[config.mk]
export PLATFORM = ihp-sg13g2
export DESIGN_NAME = neuron_accum
export DESIGN_NICKNAME = d
export VERILOG_FILES = /design/src/rtl/neuron_accum.sv
export SDC_FILE = /design/constraint.sdc
export NUM_CORES = 1
export LEC_CHECK = 0
export BUFFER_PORTS_ARGS = -buffer_cell sg13g2_buf_4
export CORE_ASPECT_RATIO = 1.25
export CORE_MARGIN = 25
export CORE_UTILIZATION = 55
export CTS_CLUSTER_DIAMETER = 60
export CTS_CLUSTER_SIZE = 4
export DETAILED_ROUTE_END_ITERATION = 10
export GPL_TIMING_DRIVEN = 0
export PLACE_DENSITY = 0.83
export SYNTH_ARGS = -nofsm -noshare
export SYNTH_HDL_FRONTEND = slang
export SYNTH_SLANG_ARGS = --single-unit
[constraint.sdc]
create_clock -name clk -period 2.75 [get_ports clk]
set_input_delay 0.1375 -clock clk [delete_from_list [all_inputs] [get_ports clk]]
set_output_delay 0.1375 -clock clk [all_outputs]
set_load 0.01 [all_outputs]
[src/rtl/neuron_accum.sv]
// rtl/neuron_accum.sv - accumulates NUM_CHUNKS signed 8.18 partials per neuron, adds bias,
// applies a clamping ReLU and presents one result per neuron with a wrapping index.
module neuron_accum #(
  parameter int NUM_CHUNKS  = 8,
  parameter int NUM_NEURONS = 10,
  parameter int ACC_W       = 30,
  localparam int IDX_W = (NUM_NEURONS > 1) ? $clog2(NUM_NEURONS) : 1,
  localparam int CNT_W = (NUM_CHUNKS > 1) ? $clog2(NUM_CHUNKS) : 1
) (
  input  logic             clk,
  input  logic             GlobalReset,
  input  logic [25:0]      in_value,
  input  logic             in_valid,
  output logic             in_ready,
  input  logic [25:0]      bias_in,
  output logic [25:0]      out_data,
  output logic             out_valid,
  input  logic             out_ready,
  output logic [IDX_W-1:0] out_idx,
  output logic             out_last
);

  typedef enum logic [1:0] {ACCUM, FINISH, OUTPUT} state_t;

  // Largest positive 8.18 value, widened to the accumulator for the clamp compare.
  localparam logic signed [ACC_W-1:0] SAT_MAX = {{(ACC_W-25){1'b0}}, 25'h1FFFFFF};
  localparam logic [CNT_W-1:0] LAST_CHUNK  = CNT_W'(NUM_CHUNKS - 1);
  localparam logic [IDX_W-1:0] LAST_NEURON = IDX_W'(NUM_NEURONS - 1);

  state_t                  state;
  logic signed [ACC_W-1:0] acc;
  logic        [25:0]      bias_reg;
  logic        [CNT_W-1:0] chunk_cnt;
  logic signed [ACC_W-1:0] in_ext;
  logic signed [ACC_W-1:0] bias_ext;
  logic signed [ACC_W-1:0] sum;

  assign in_ext   = {{(ACC_W-26){in_value[25]}}, in_value};
  assign bias_ext = {{(ACC_W-26){bias_reg[25]}}, bias_reg};
  assign sum      = acc + bias_ext;

  assign in_ready = (state == ACCUM);
  assign out_last = out_valid && (out_idx == LAST_NEURON);

  always_ff @(posedge clk or posedge GlobalReset) begin
    if (GlobalReset) begin
      state     <= ACCUM;
      acc       <= '0;
      bias_reg  <= '0;
      chunk_cnt <= '0;
      out_idx   <= '0;
      out_data  <= '0;
      out_valid <= 1'b0;
    end else begin
      case (state)
        ACCUM: begin
          if (in_valid && in_ready) begin
            // The first chunk reloads acc so nothing from the previous neuron survives.
            if (chunk_cnt == '0) begin
              acc      <= in_ext;
              bias_reg <= bias_in;
            end else begin
              acc <= acc + in_ext;
            end
            if (chunk_cnt == LAST_CHUNK) begin
              chunk_cnt <= '0;
              state     <= FINISH;
            end else begin
              chunk_cnt <= chunk_cnt + CNT_W'(1);
            end
          end
        end
        FINISH: begin
          if (sum < 0)
            out_data <= '0;
          else if (sum > SAT_MAX)
            out_data <= 26'h1FFFFFF;
          else
            out_data <= sum[25:0];
          out_valid <= 1'b1;
          state     <= OUTPUT;
        end
        OUTPUT: begin
          if (out_ready) begin
            out_valid <= 1'b0;
            state     <= ACCUM;
            out_idx   <= (out_idx == LAST_NEURON) ? '0 : out_idx + IDX_W'(1);
          end
        end
        default: state <= ACCUM;
      endcase
    end
  end

endmodule

==> impl_results.rst, run 1 <==
.. list-table::
   :header-rows: 1

   * - Metric
     - Value
   * - Run status
     - complete, but fails checks
   * - Failing checks
     - max-fanout violations
   * - Number of stages on the worst hold path
     - 3
   * - Storage element area
     - about 4500 µm²
   * - Maximum frequency from static timing analysis
     - approximately 0.37 GHz
   * - Worst setup path startpoint
     - acc[10]
   * - Cell types with the largest area share after synthesis
     - sg13g2_dfrbpq_1 33%, sg13g2_o21ai_1 8.5%, sg13g2_mux2_1 6.4%
   * - Primary flip-flop cell chosen by synthesis mapping
     - sg13g2_dfrbpq_1
   * - Setup slack on the worst flop-to-flop path
     - 0.08 ns
   * - Area share of the largest cell type after synthesis
     - 0.327
   * - Routed Wire Length
     - roughly 32000 µm
   * - GRT Metal2 Usage
     - 0.249
   * - Number of buffers on the longest clock path
     - 2
   * - Sequential fraction of the synthesis area
     - 0.327
   * - Worst Slack Setup Final
     - between 0.07 and 0.08 ns
   * - Routing usage on Metal3
     - 0.147
   * - Setup repair after global routing missed its margin
     - true
   * - Core Region
     - around 24000 µm²
   * - Power per unit of standard cell area
     - 562 nW/µm²
   * - Final number of setup-violating endpoints
     - 0
   * - Amount of wire on Metal3 after detailed routing
     - approximately 14000 µm
   * - Via count
     - ~8000
   * - Tapcell Cnt
     - 0
   * - Cts bufs inserted
     - 17
   * - Overall die height
     - ~230 µm
   * - Pins over their fanout limit
     - 1
   * - Type of destination of the critical path
     - register
   * - Post-layout minimum cycle time
     - 2.67 ns
   * - Violation count after the first detailed-routing iteration
     - approximately 570
   * - Number of distinct library cells after synthesis
     - 37
   * - GRT Util Overall
     - 0.0968
   * - Instance count after placement with tap cells included
     - approximately 1200
   * - Worst slack at placement
     - -0.0406 ns
   * - Num rows
     - 46
   * - Req. time, crit path
     - roughly 2.9 ns
   * - GR peak layer
     - Metal2
   * - DR pass1 iterations
     - 5
   * - Clock tree skew after final layout
     - ~0.0078 ns
   * - Kind of path behind the tightest hold check
     - input pin to register
   * - Relative contribution of sequential cells to total power
     - 0.320
   * - Drt via density
     - between 6 and 7
   * - Crit-path max FO
     - 8
   * - TritonCTS clock tree
     - done
   * - Final global-route overflow total
     - 0
   * - R2r startpoint
     - acc[10]
   * - Starting utilization of the core area
     - 0.559
   * - Count of placed standard cells in the final layout, fillers left out
     - 1213
   * - Cell area after layout
     - 16100 µm²
   * - Clk pin slew, worst setup/hold paths
     - 0.03 ns
   * - Horiz. Die Dim
     - around 190 µm
   * - CTS H-tree depth
     - 4
   * - HPWL after DPL
     - 25100 µm
   * - PortBufs
     - a little under 70
   * - Reported net switching power
     - 3.36 mW
   * - Final hold slack
     - approximately 0.016 ns
   * - Die Footprint
     - 43100 µm²
   * - Pins over their slew limit
     - 0
   * - Slew at the pin closest to its max-slew limit
     - slightly below 0.4 ns
   * - Final hold viol count
     - 0
   * - Placer Congestion
     - ~0.5
   * - Pin count of the biggest net entering global routing
     - 17
   * - Root cell of the clock tree
     - sg13g2_buf_8
   * - Layout filler cell count
     - approximately 1300
   * - Number of antenna violations at the first check in global routing
     - 0
   * - Ratio of cells with drive above 1 in the final layout
     - 0.107
   * - Count of mapped cells out of synthesis
     - about 1000
   * - Diode count
     - 0
   * - Cell Area, Placed
     - between 15000 and 20000 µm²
   * - Yosys warning count
     - 1
   * - Post-DRT Antenna Nets
     - 0
   * - #FFs+latches synth
     - ~90
   * - Startpoint class of the critical path
     - register
   * - Detailed-routed wire length on Metal4
     - between 2000 and 2500 µm
   * - Static power due to leakage
     - 616 nW
   * - Drc violations
     - 0
   * - End point of the critical path
     - out_data[18]
   * - Number of flip-flops under the largest register name
     - 30
   * - Tightest slew margin relative to the limit
     - 0.843
   * - First-pass GRT wire length
     - about 49000 µm
   * - Synthesized area per cell
     - ~13 µm²
   * - Max-Cap Viols
     - 0
   * - Netlist area before placement
     - roughly 14000 µm²
   * - Period Utilization, post-route
     - 0.972
   * - Metal4 Use GR
     - 0.00277
   * - Number of global-route vias before repair
     - approximately 7300
   * - Core Util, Final
     - 0.661
   * - Area of the multi-input gates
     - just under 8000 µm²
   * - Metal2 layer wirelength in the final routing
     - about 16000 µm
   * - Share of power burned in combinational logic
     - 0.537
   * - Total nets after synthesis
     - 1090
   * - Internal Pwr Total
     - 5.69 mW
   * - Clock latency on the worst-skew pair
     - approximately 0.30 ns
   * - Cell type contributing the most total cell area after synthesis
     - sg13g2_dfrbpq_1
   * - Switching fraction of total power
     - 0.371
   * - Layout Nets
     - 1266
   * - R2R depth
     - 17
   * - Data arrival at the endpoint of the critical path
     - roughly 2.8 ns
   * - Routed wire length per instance
     - around 26 µm
   * - Layout Area Growth over Synthesis
     - 18.3%
   * - Clock sink total
     - 91
   * - Number of top-level pins
     - 89
   * - End of the worst register-to-register path
     - out_data[18]
   * - Maximum VDD drop
     - 6.58 mV
   * - Clock power share
     - 0.143
   * - Worst setup path category
     - register to register
==> placed cells by master (no fill, tap or decap), types with 2 or more instances in the layout <==
cell | Yosys | final
sg13g2_a21oi_1 | 47 | 47
sg13g2_and4_1 | 5 | 5
sg13g2_or3_1 | 2 | 2
sg13g2_nor4_2 | 2 | 2
sg13g2_inv_1 | 56 | 61
sg13g2_and2_1 | 47 | 47
sg13g2_buf_8 | 6 | 7
sg13g2_a221oi_1 | 25 | 25
sg13g2_o21ai_1 | 128 | 128
sg13g2_xnor2_1 | 31 | 31
sg13g2_xor2_1 | 18 | 18
sg13g2_dfrbpq_1 | 91 | 91
sg13g2_buf_2 | 15 | 21
sg13g2_nor2_1 | 93 | 93
sg13g2_nand2b_1 | 14 | 14
sg13g2_nor4_1 | 9 | 9
sg13g2_buf_16 | 0 | 16
sg13g2_nand2_1 | 94 | 94
sg13g2_nor3_1 | 49 | 49
sg13g2_and3_1 | 4 | 4
sg13g2_nand4_1 | 6 | 6
sg13g2_dlygate4sd3_1 | 0 | 6
sg13g2_buf_4 | 6 | 76
sg13g2_a21o_2 | 2 | 2
sg13g2_nand3b_1 | 12 | 12
sg13g2_a21o_1 | 21 | 21
sg13g2_nor2b_1 | 12 | 12
sg13g2_nand3_1 | 34 | 34
sg13g2_a22oi_1 | 47 | 47
sg13g2_buf_1 | 83 | 158
sg13g2_or2_1 | 19 | 19
sg13g2_nand2_2 | 2 | 2
sg13g2_mux2_1 | 48 | 48
==> power by group through the flow <==
stage                     combinational [mW]  sequential (mW)  clock, mW
after global placement                  4.41             2.91          0
after CTS                               4.71             2.90       1.32
after floorplan                         3.43             2.89          0
final                                   4.86             2.90       1.29
after global routing                    5.34             2.95       1.36
after detailed placement                4.68             2.91          0
==> per-layer routing <==
layer / part of all wire / vias up
Metal5: 0.0016 / -
Metal4: 0.073 / 7
Metal3: 0.43 / 392
Metal2: 0.50 / 3544
Metal1: - / 3976
==> cell families (layout without fill, tap and decap cells) <==
kind of cell           Yosys count  after routing  synth area share
multiplexers                    48             48            0.0639
XOR/XNOR                        49             49            0.0522
buffers and inverters          166            345            0.0934
flip-flops                      91             91             0.327
AO/OA/AOI/OAI                  271            271             0.203
AND/OR/NAND/NOR                408            408             0.259
other                            1              1          0.000533
==> synth_stat cells, types with 4 or more instances <==
cell,count
sg13g2_mux2_1,48
sg13g2_buf_8,6
sg13g2_o21ai_1,128
sg13g2_and4_1,5
sg13g2_a221oi_1,25
sg13g2_nor4_1,9
sg13g2_inv_1,56
sg13g2_nand2_1,94
sg13g2_and2_1,47
sg13g2_buf_1,83
sg13g2_buf_4,6
sg13g2_nand2b_1,14
sg13g2_a21oi_1,47
sg13g2_xor2_1,18
sg13g2_and3_1,4
sg13g2_a22oi_1,47
sg13g2_xnor2_1,31
sg13g2_dfrbpq_1,91
sg13g2_nand3b_1,12
sg13g2_nor2b_1,12
sg13g2_nor2_1,93
sg13g2_buf_2,15
sg13g2_nand3_1,34
sg13g2_a21o_1,21
sg13g2_nand4_1,6
sg13g2_nor3_1,49
sg13g2_or2_1,19
==> through the flow <==
| stage | power, mW | setup TNS [ns] |
|---|---|---|
| 5_1_grt | 9.64 | -0.294 |
| 3_5_place_dp | 7.59 | -0.275 |
| 2_1_floorplan | 6.31 | 0 |
| 6_report | 9.05 | 0 |
| 4_1_cts | 8.93 | 0 |
| 3_3_place_gp | 7.32 | 0 |
==> worst min-delay path by stage <==
| stage | endpoint | start |
|---|---|---|
| 2_1_floorplan | state[1] | out_ready |
| 3_3_place_gp | out_data[19] | out_data[19] |
| 3_5_place_dp | out_data[23] | out_data[23] |
| 4_1_cts | bias_reg[10] | bias_in[10] |
| 5_1_grt | bias_reg[7] | bias_in[7] |
| 6_report | acc[0] | in_value[0] |
==> repair_timing <==
| item | 4_1_cts | 5_1_grt |
|---|---|---|
| hold buffers | 2 | 4 |
| setup buffers | 1 | 16 |
| endpoints found under the setup margin | 16 | 22 |
| hold endpoints to repair | 2 | 4 |
| resized for setup | 0 | 5 |
| cloned | 0 | 0 |
| pin swaps | 1 | 12 |
==> worst max-delay path, stage by stage (launching register included) <==
cell and delay, ns:
sg13g2_dfrbpq_1 0.17, sg13g2_buf_2 0.08, sg13g2_buf_2 0.13, sg13g2_a22oi_1 0.13, sg13g2_o21ai_1 0.09, sg13g2_a21o_1 0.15
sg13g2_a221oi_1 0.29, sg13g2_and4_1 0.22, sg13g2_buf_2 0.12, sg13g2_nor3_1 0.07, sg13g2_nor3_2 0.16, sg13g2_mux2_1 0.20
sg13g2_xnor2_1 0.17, sg13g2_nand2b_1 0.10, sg13g2_buf_4 0.10, sg13g2_buf_4 0.08, sg13g2_buf_1 0.16, sg13g2_o21ai_1 0.12
==> final cells by class <==
cell class / instances / area share
tie: 1 / 0.000450
clock buffer: 17 / 0.0465
sequential: 91 / 0.277
timing repair buffer: 157 / 0.106
clock inverter: 5 / 0.00169
buffer: 110 / 0.0600
multi-input combinational: 776 / 0.489
inverter: 56 / 0.0189
Note: power is estimated with default switching activity, not from simulation.
==> run 2, diff against run 1 <==
Settings changed: CTS_BUF_LIST from default to sg13g2_buf_8.
==> run 2 against run 1 <==
The flow still finishes with violations (max-fanout violations). Worst setup slack better by 0.099 ns. Combinational power is 0.8% lower. Final cell count is 1.1% lower. Utilization is 2.0 points lower. Clock power is 38% lower. Total power is 5.8% lower. Non-clock buffer count is 13 lower. Clock-buffer cell count stayed put. Sequential cell count stayed put. Die area stayed put. Maximum frequency is 3.9% higher. Largest cell class unchanged. Via count is 0.54% lower. Critical path type unchanged.
==> impl_results.rst, run 2 (synthesis results as in run 1) <==
.. list-table::
   :header-rows: 1

   * - Metric
     - Value
   * - Run status
     - complete, but fails checks
   * - Failing checks
     - max-fanout violations
   * - Starting utilization of the core area
     - 0.559 (unchanged)
   * - Relative contribution of sequential cells to total power
     - 0.340 (+0.020)
   * - First-pass GRT wire length
     - 48300 µm (-0.43%)
   * - Most common library cell in the layout ignoring fill and taps
     - sg13g2_buf_1
   * - Number of global-route vias before repair
     - 7352 (+0.041%)
   * - Number of antenna violations at the first check in global routing
     - 0 (unchanged)
   * - Final global-route overflow total
     - 0 (unchanged)
   * - Ratio of cells with drive above 1 in the final layout
     - 0.113 (+0.00533)
   * - Max-Cap Viols
     - 0 (unchanged)
   * - Most frequent cells in the layout
     - 148 x sg13g2_buf_1, 128 x sg13g2_o21ai_1, 94 x sg13g2_nand2_1
   * - Pins over their slew limit
     - 0 (unchanged)
   * - Maximum frequency from static timing analysis
     - 0.389 GHz (+3.9%)
   * - Layout Nets
     - 1253 (-1.0%)
   * - Kind of path behind the tightest hold check
     - input pin to register
   * - Req. time, crit path
     - 2.85 ns (-0.06 ns)
   * - Via count
     - 7876 (-0.54%)
   * - R2r startpoint
     - acc[10]
   * - Horiz. Die Dim
     - 191 µm (unchanged)
   * - Worst hold path startpoint
     - bias_in[4]
   * - Internal Pwr Total
     - 5.25 mW (-7.8%)
   * - Core Util, Final
     - 0.641 (-0.0197)
   * - Number of hold buffers added after CTS
     - 0 (-2)
   * - Instance count after placement with tap cells included
     - 1168 (unchanged)
   * - Post-layout minimum cycle time
     - 2.57 ns (-0.0994 ns)
   * - Pins over their fanout limit
     - 1 (unchanged)
   * - Drt via density
     - 6.56 (+0.53%)
   * - Pin count of the biggest net entering global routing
     - 17 (unchanged)
   * - Clock tree skew after final layout
     - 0.00921 ns (+0.00140 ns)
   * - GRT Util Overall
     - 0.0962 (-0.000566)
   * - Num rows
     - 46 (unchanged)
   * - Overall die height
     - 226 µm (unchanged)
   * - Final hold slack
     - 0.0634 ns (+0.0477 ns)
   * - Final number of setup-violating endpoints
     - 0 (unchanged)
   * - Tightest slew margin relative to the limit
     - 0.855 (+0.0127)
   * - PortBufs
     - 68 (unchanged)
   * - Placer Congestion
     - 0.508 (unchanged)
   * - DR pass1 iterations
     - 5 (unchanged)
   * - Routed wire length per instance
     - 26.2 µm (+0.16%)
   * - Cells traversed along the worst timing path
     - buf_2, buf_2, nor2_2, o21ai_1, a21o_1, a221oi_1, and4_1, buf_2, nor3_1, nor3_2, mux2_1, xnor2_1, nand2b_1, buf_4, buf_4, buf_2, o21ai_1
   * - Root cell of the clock tree
     - sg13g2_buf_8
   * - Period Utilization, post-route
     - 0.936 (-0.0362)
   * - Layout filler cell count
     - 1326 (+4.5%)
   * - Routed Wire Length
     - 31400 µm (-0.92%)
   * - Cts bufs inserted
     - 17 (unchanged)
   * - Final hold viol count
     - 0 (unchanged)
   * - Number of stages on the worst hold path
     - 3 (unchanged)
   * - TritonCTS clock tree
     - done
   * - Sum of internal, switching and leakage power
     - 8.52 mW (-5.8%)
   * - Clk pin slew, worst setup/hold paths
     - 0.03 ns (about the same)
   * - Storage element area
     - 4460 µm² (unchanged)
   * - Worst setup path category
     - register to register
   * - Maximum VDD drop
     - 8.66 mV (+31%)
   * - Type of destination of the critical path
     - register
   * - Crit-path max FO
     - 8 (unchanged)
   * - HPWL after DPL
     - 25100 µm (unchanged)
   * - Drc violations
     - 0 (unchanged)
   * - Count of placed standard cells in the final layout, fillers left out
     - 1200 (-1.1%)
   * - Static power due to leakage
     - 630 nW (+2.2%)
   * - Most used cell, CP
     - sg13g2_buf_2
   * - Post-DRT Antenna Nets
     - 0 (unchanged)
   * - Clock power share
     - 0.095 (-0.048)
   * - Die Footprint
     - 43100 µm² (unchanged)
   * - Worst setup path startpoint
     - acc[10]
   * - Slew at the pin closest to its max-slew limit
     - 0.362 ns (-0.0318 ns)
   * - Tapcell Cnt
     - 0 (unchanged)
   * - Worst slack at placement
     - -0.0406 ns (unchanged)
   * - Core Region
     - 24400 µm² (unchanged)
   * - Number of buffers on the longest clock path
     - 2 (unchanged)
   * - R2R depth
     - 17 (unchanged)
   * - Worst Slack Setup Final
     - 0.177 ns (+0.0994 ns)
   * - Diode count
     - 0 (unchanged)
   * - Share of power burned in combinational logic
     - 0.566 (+0.029)
   * - Startpoint class of the critical path
     - register
   * - Switching fraction of total power
     - 0.384 (+0.0130)
   * - Reported net switching power
     - 3.27 mW (-2.5%)
   * - Number of top-level pins
     - 89 (unchanged)
   * - Number of flip-flops under the largest register name
     - 30 (unchanged)
   * - Data arrival at the endpoint of the critical path
     - 2.67 ns (-0.16 ns)
   * - CTS H-tree depth
     - 4 (unchanged)
   * - Power per unit of standard cell area
     - 545 nW/µm² (-2.9%)
   * - Clock sink total
     - 91 (unchanged)
   * - Layout Area Growth over Synthesis
     - 14.7%
   * - Cell at the slowest stage of the critical path
     - sg13g2_a221oi_1
   * - Clock latency on the worst-skew pair
     - 0.23 ns (-0.07 ns)
   * - Violation count after the first detailed-routing iteration
     - 590 (+3.3%)
   * - Area of the multi-input gates
     - 7900 µm² (+0.14%)
   * - CP peak stage delay
     - 0.23 ns (-0.06 ns)
## run 2: changes by cell type in the layout (fill, tap and decap cells not counted)
cell | previous run | this run
sg13g2_nor3_1 | 49 | 48
sg13g2_dlygate4sd3_1 | 6 | 0
sg13g2_buf_2 | 21 | 24
sg13g2_buf_8 | 7 | 23
sg13g2_buf_1 | 158 | 148
sg13g2_buf_16 | 16 | 0
sg13g2_nor2_1 | 93 | 92
sg13g2_nor2_2 | 1 | 2
sg13g2_nor3_2 | 1 | 2
## run 2: per-layer routing
metal / track usage / wire (µm) / vias up
Metal1: - / - / 3956
Metal2: 0.246 / 15500 / 3530
Metal4: 0.00370 / 2320 / 14
Metal3: 0.146 / 13500 / 376
Metal5: 0 / 93 / -
## run 2: stage by stage
stage               TNS [ns]  area [µm²]
floorplan                  0       13600
global placement           0       14600
detailed placement    -0.275       15100
CTS                        0       15500
global route         -0.0119       15600
finish                     0       15600
## run 2: cell type report
| class | instances | area share |
|---|---|---|
| Clock inverter | 5 | 0.00174 |
| Clock buffer | 17 | 0.0257 |
| Timing Repair Buffer | 144 | 0.100 |
| Tie cell | 1 | 0.000464 |
| Multi-Input combinational cell | 776 | 0.505 |
| Inverter | 56 | 0.0195 |
| Sequential cell | 91 | 0.285 |
| Buffer | 110 | 0.0619 |
## run 2: path summary, 6_finish.rpt
path                                end  slack [ns]
setup / recovery           out_data[10]        0.18
hold / removal              bias_reg[4]        0.06
setup reg to reg           out_data[10]        0.18
hold reg to reg             out_data[5]        0.29
max in group asynchronous       acc[13]        1.83
min in group asynchronous  out_data[21]        0.37
## run 2: worst max-delay path: cells and delay by family (launching register included)
family                    cells  cell delay (ns)
AOI/OAI and AO/OA             4             0.61
xor gates and xnor gates      1             0.15
buffers and inverters         6             0.62
DFF                           1             0.17
muxes                         1             0.21
and+or+nand+nor               5             0.67
## run 2: power groups by stage
| stage | combinational [mW] | sequential (mW) | clock, mW |
|---|---|---|---|
| 6_report | 4.82 | 2.89 | 0.806 |
| 5_1_grt | 5.31 | 2.94 | 0.861 |
| 4_1_cts | 4.72 | 2.90 | 0.817 |
| 3_5_place_dp | 4.68 | 2.91 | 0 |
| 3_3_place_gp | 4.41 | 2.91 | 0 |
| 2_1_floorplan | 3.43 | 2.89 | 0 |
## run 2: timing repair
| item | in CTS | in global routing |
|---|---|---|
| gates resized for setup | 0 | 11 |
| endpoints found under the setup margin | 16 | 22 |
| setup buffers | 3 | 7 |
| pin swaps | 2 | 8 |
==> run 3, diff against run 2 <==
Settings changed: SETUP_SLACK_MARGIN from default to 0.4.
==> run 3 against run 2 <==
The flow finishes with violations (max-fanout violations, negative setup slack). Sequential power about the same. Largest power group unchanged. Clock skew about the same. Hold slack got worse by 0.0013 ns. Critical endpoint is now out_data[13]. Critical path type unchanged. Via count increased by 9.3%. Highest routed layer unchanged.
==> impl_results.rst, run 3 (synthesis results as in run 1) <==
.. list-table::
   :header-rows: 1

   * - Metric
     - Value
   * - Run status
     - complete, but fails checks
   * - Failing checks
     - max-fanout violations, negative setup slack
   * - Overall die height
     - 226 µm (unchanged)
   * - Tightest slew margin relative to the limit
     - 0.846 (-0.00961)
   * - Maximum frequency from static timing analysis
     - 0.363 GHz (-6.5%)
   * - Type of destination of the critical path
     - register
   * - Most used cell, CP
     - sg13g2_buf_1
   * - Pins over their fanout limit
     - 1 (unchanged)
   * - Routed Wire Length
     - 35400 µm (+13%)
   * - Clock sink total
     - 91 (unchanged)
   * - Drt via density
     - 6.64 (+1.1%)
   * - Clk pin slew, worst setup/hold paths
     - 0.03 ns (about the same)
   * - Drc violations
     - 0 (unchanged)
   * - Slew at the pin closest to its max-slew limit
     - 0.386 ns (+0.0241 ns)
   * - Core Util, Final
     - 0.696 (+0.0541)
   * - Clock latency on the worst-skew pair
     - 0.24 ns (about the same)
   * - Worst setup path startpoint
     - acc[10]
   * - Number of antenna violations at the first check in global routing
     - 0 (unchanged)
   * - Layout filler cell count
     - 1166 (-12%)
   * - TNS Setup
     - -0.00320 ns (-0.00320 ns)
   * - Number of global-route vias before repair
     - 7808 (+6.2%)
   * - Layout Area Growth over Synthesis
     - 24.4%
   * - Tapcell Cnt
     - 0 (unchanged)
   * - Worst Slack Setup Final
     - -0.00320 ns (-0.180 ns)
   * - Cts bufs inserted
     - 17 (unchanged)
   * - Horiz. Die Dim
     - 191 µm (unchanged)
   * - Max-Cap Viols
     - 0 (unchanged)
   * - Kind of path behind the tightest hold check
     - input pin to register
   * - Req. time, crit path
     - 2.85 ns (about the same)
   * - Startpoint class of the critical path
     - register
   * - Die Footprint
     - 43100 µm² (unchanged)
   * - PortBufs
     - 68 (unchanged)
   * - Most frequent cells in the layout
     - 214 x sg13g2_buf_1, 128 x sg13g2_o21ai_1, 94 x sg13g2_nand2_1
   * - Num rows
     - 46 (unchanged)
   * - Final global-route overflow total
     - 0 (unchanged)
   * - Setup repair after global routing missed its margin
     - true
   * - Post-layout minimum cycle time
     - 2.75 ns (+0.180 ns)
   * - Starting utilization of the core area
     - 0.559 (unchanged)
   * - Pin count of the biggest net entering global routing
     - 17 (unchanged)
   * - Violation count after the first detailed-routing iteration
     - 736 (+25%)
   * - Number of top-level pins
     - 89 (unchanged)
   * - Number of buffers on the longest clock path
     - 2 (unchanged)
   * - CP peak stage delay
     - 0.19 ns (-0.04 ns)
   * - Worst path top cell family by delay
     - buffers and inverters
   * - Root cell of the clock tree
     - sg13g2_buf_8
   * - Ratio of cells with drive above 1 in the final layout
     - 0.141 (+0.0286)
   * - Clock tree skew after final layout
     - 0.00903 ns (-0.000183 ns)
   * - GRT Util Overall
     - 0.105 (+0.00890)
   * - Post-DRT Antenna Nets
     - 0 (unchanged)
   * - R2r startpoint
     - acc[10]
   * - TritonCTS clock tree
     - done
   * - Routed wire length per instance
     - 27.3 µm (+4.4%)
   * - Pins over their slew limit
     - 0 (unchanged)
   * - Most common library cell in the layout ignoring fill and taps
     - sg13g2_buf_1
   * - Number of flip-flops under the largest register name
     - 30 (unchanged)
   * - Final hold viol count
     - 0 (unchanged)
   * - Power per unit of standard cell area
     - 559 nW/µm² (+2.6%)
   * - HPWL after DPL
     - 25100 µm (unchanged)
   * - Period Utilization, post-route
     - 1.00 (+0.0654)
   * - Via count
     - 8607 (+9.3%)
   * - Count of buffering cells on the critical path with inverters included
     - 23 (+17)
   * - Worst setup path category
     - register to register
   * - Worst slack at placement
     - -0.0406 ns (unchanged)
   * - Worst hold path startpoint
     - bias_in[4]
   * - Cell at the slowest stage of the critical path
     - sg13g2_dfrbpq_2
   * - Layout Nets
     - 1350 (+7.7%)
   * - Static power due to leakage
     - 588 nW (-6.7%)
   * - Placer Congestion
     - 0.508 (unchanged)
   * - Maximum VDD drop
     - 7.28 mV (-16%)
   * - Diode count
     - 0 (unchanged)
   * - Core Region
     - 24400 µm² (unchanged)
   * - CTS H-tree depth
     - 4 (unchanged)
   * - DR pass1 iterations
     - 5 (unchanged)
   * - Number of hold buffers added after CTS
     - 0 (unchanged)
   * - Final number of setup-violating endpoints
     - 1 (+1)
   * - Crit-path max FO
     - 8 (unchanged)
   * - First-pass GRT wire length
     - 52600 µm (+8.8%)
   * - Data arrival at the endpoint of the critical path
     - 2.85 ns (+0.18 ns)
## run 3: changes by cell type in the layout (fill, tap and decap cells not counted), sizes merged
cell,change
buf,+97
## run 3: final timing paths
kind	to	slack [ns]	depth (start not counted)
max in group asynchronous	acc[2]	1.81	5
hold reg to reg	out_data[5]	0.29	2
setup reg to reg	out_data[13]	-0.003	32
min in group asynchronous	out_data[21]	0.39	3
hold / removal	bias_reg[4]	0.06	3
setup / recovery	out_data[13]	-0.003	32
## run 3: metrics by stage
| step | power (mW) | instances | area, µm² | hold slack [ns] |
|---|---|---|---|---|
| 2_1_floorplan | 6.31 | 1034 | 13600 | 0.218 |
| 3_3_place_gp | 7.32 | 1102 | 14600 | 0.275 |
| 3_5_place_dp | 7.59 | 1168 | 15100 | 0.278 |
| 4_1_cts | 8.88 | 1274 | 16400 | 0.0477 |
| 5_1_grt | 10.1 | 1297 | 17000 | 0.0294 |
| 6_report | 9.48 | 1297 | 17000 | 0.0621 |
## run 3: power breakdown
part | switching [mW] | internal (mW)
combinational | 3.06 | 2.71
clock | 0.353 | 0.456
sequential | 0.243 | 2.66
## run 3: what timing repair did
item | CTS | global route
pin swaps | 23 | 30
endpoints found under the setup margin | 32 | 39
setup buffers | 84 | 23
gates resized for setup | 39 | 57
## run 3: tightest hold or removal path, stage by stage
cell and delay (ns):
sg13g2_buf_4 0.06, sg13g2_nand2_1 0.03, sg13g2_o21ai_1 0.04
## run 3: area by class of cell
type	count	area, µm²	share of cell area
repair buffers	241	2650	0.157
inverters	56	307	0.0181
clock buffers	17	401	0.0237
multi-input cells	776	7970	0.470
plain buffers	110	1120	0.0660
clock inverters	5	27.2	0.00161
flip-flops and latches	91	4460	0.263
tie cells	1	7.26	0.000428
## run 3: per-layer routing
layer / routed length, µm / global-route usage / vias to the layer above
Metal1: - / - / 4147
Metal2: 17000 / 0.275 / 3892
Metal3: 14400 / 0.152 / 554
Metal4: 3850 / 0.00729 / 14
Metal5: 114 / 0 / -
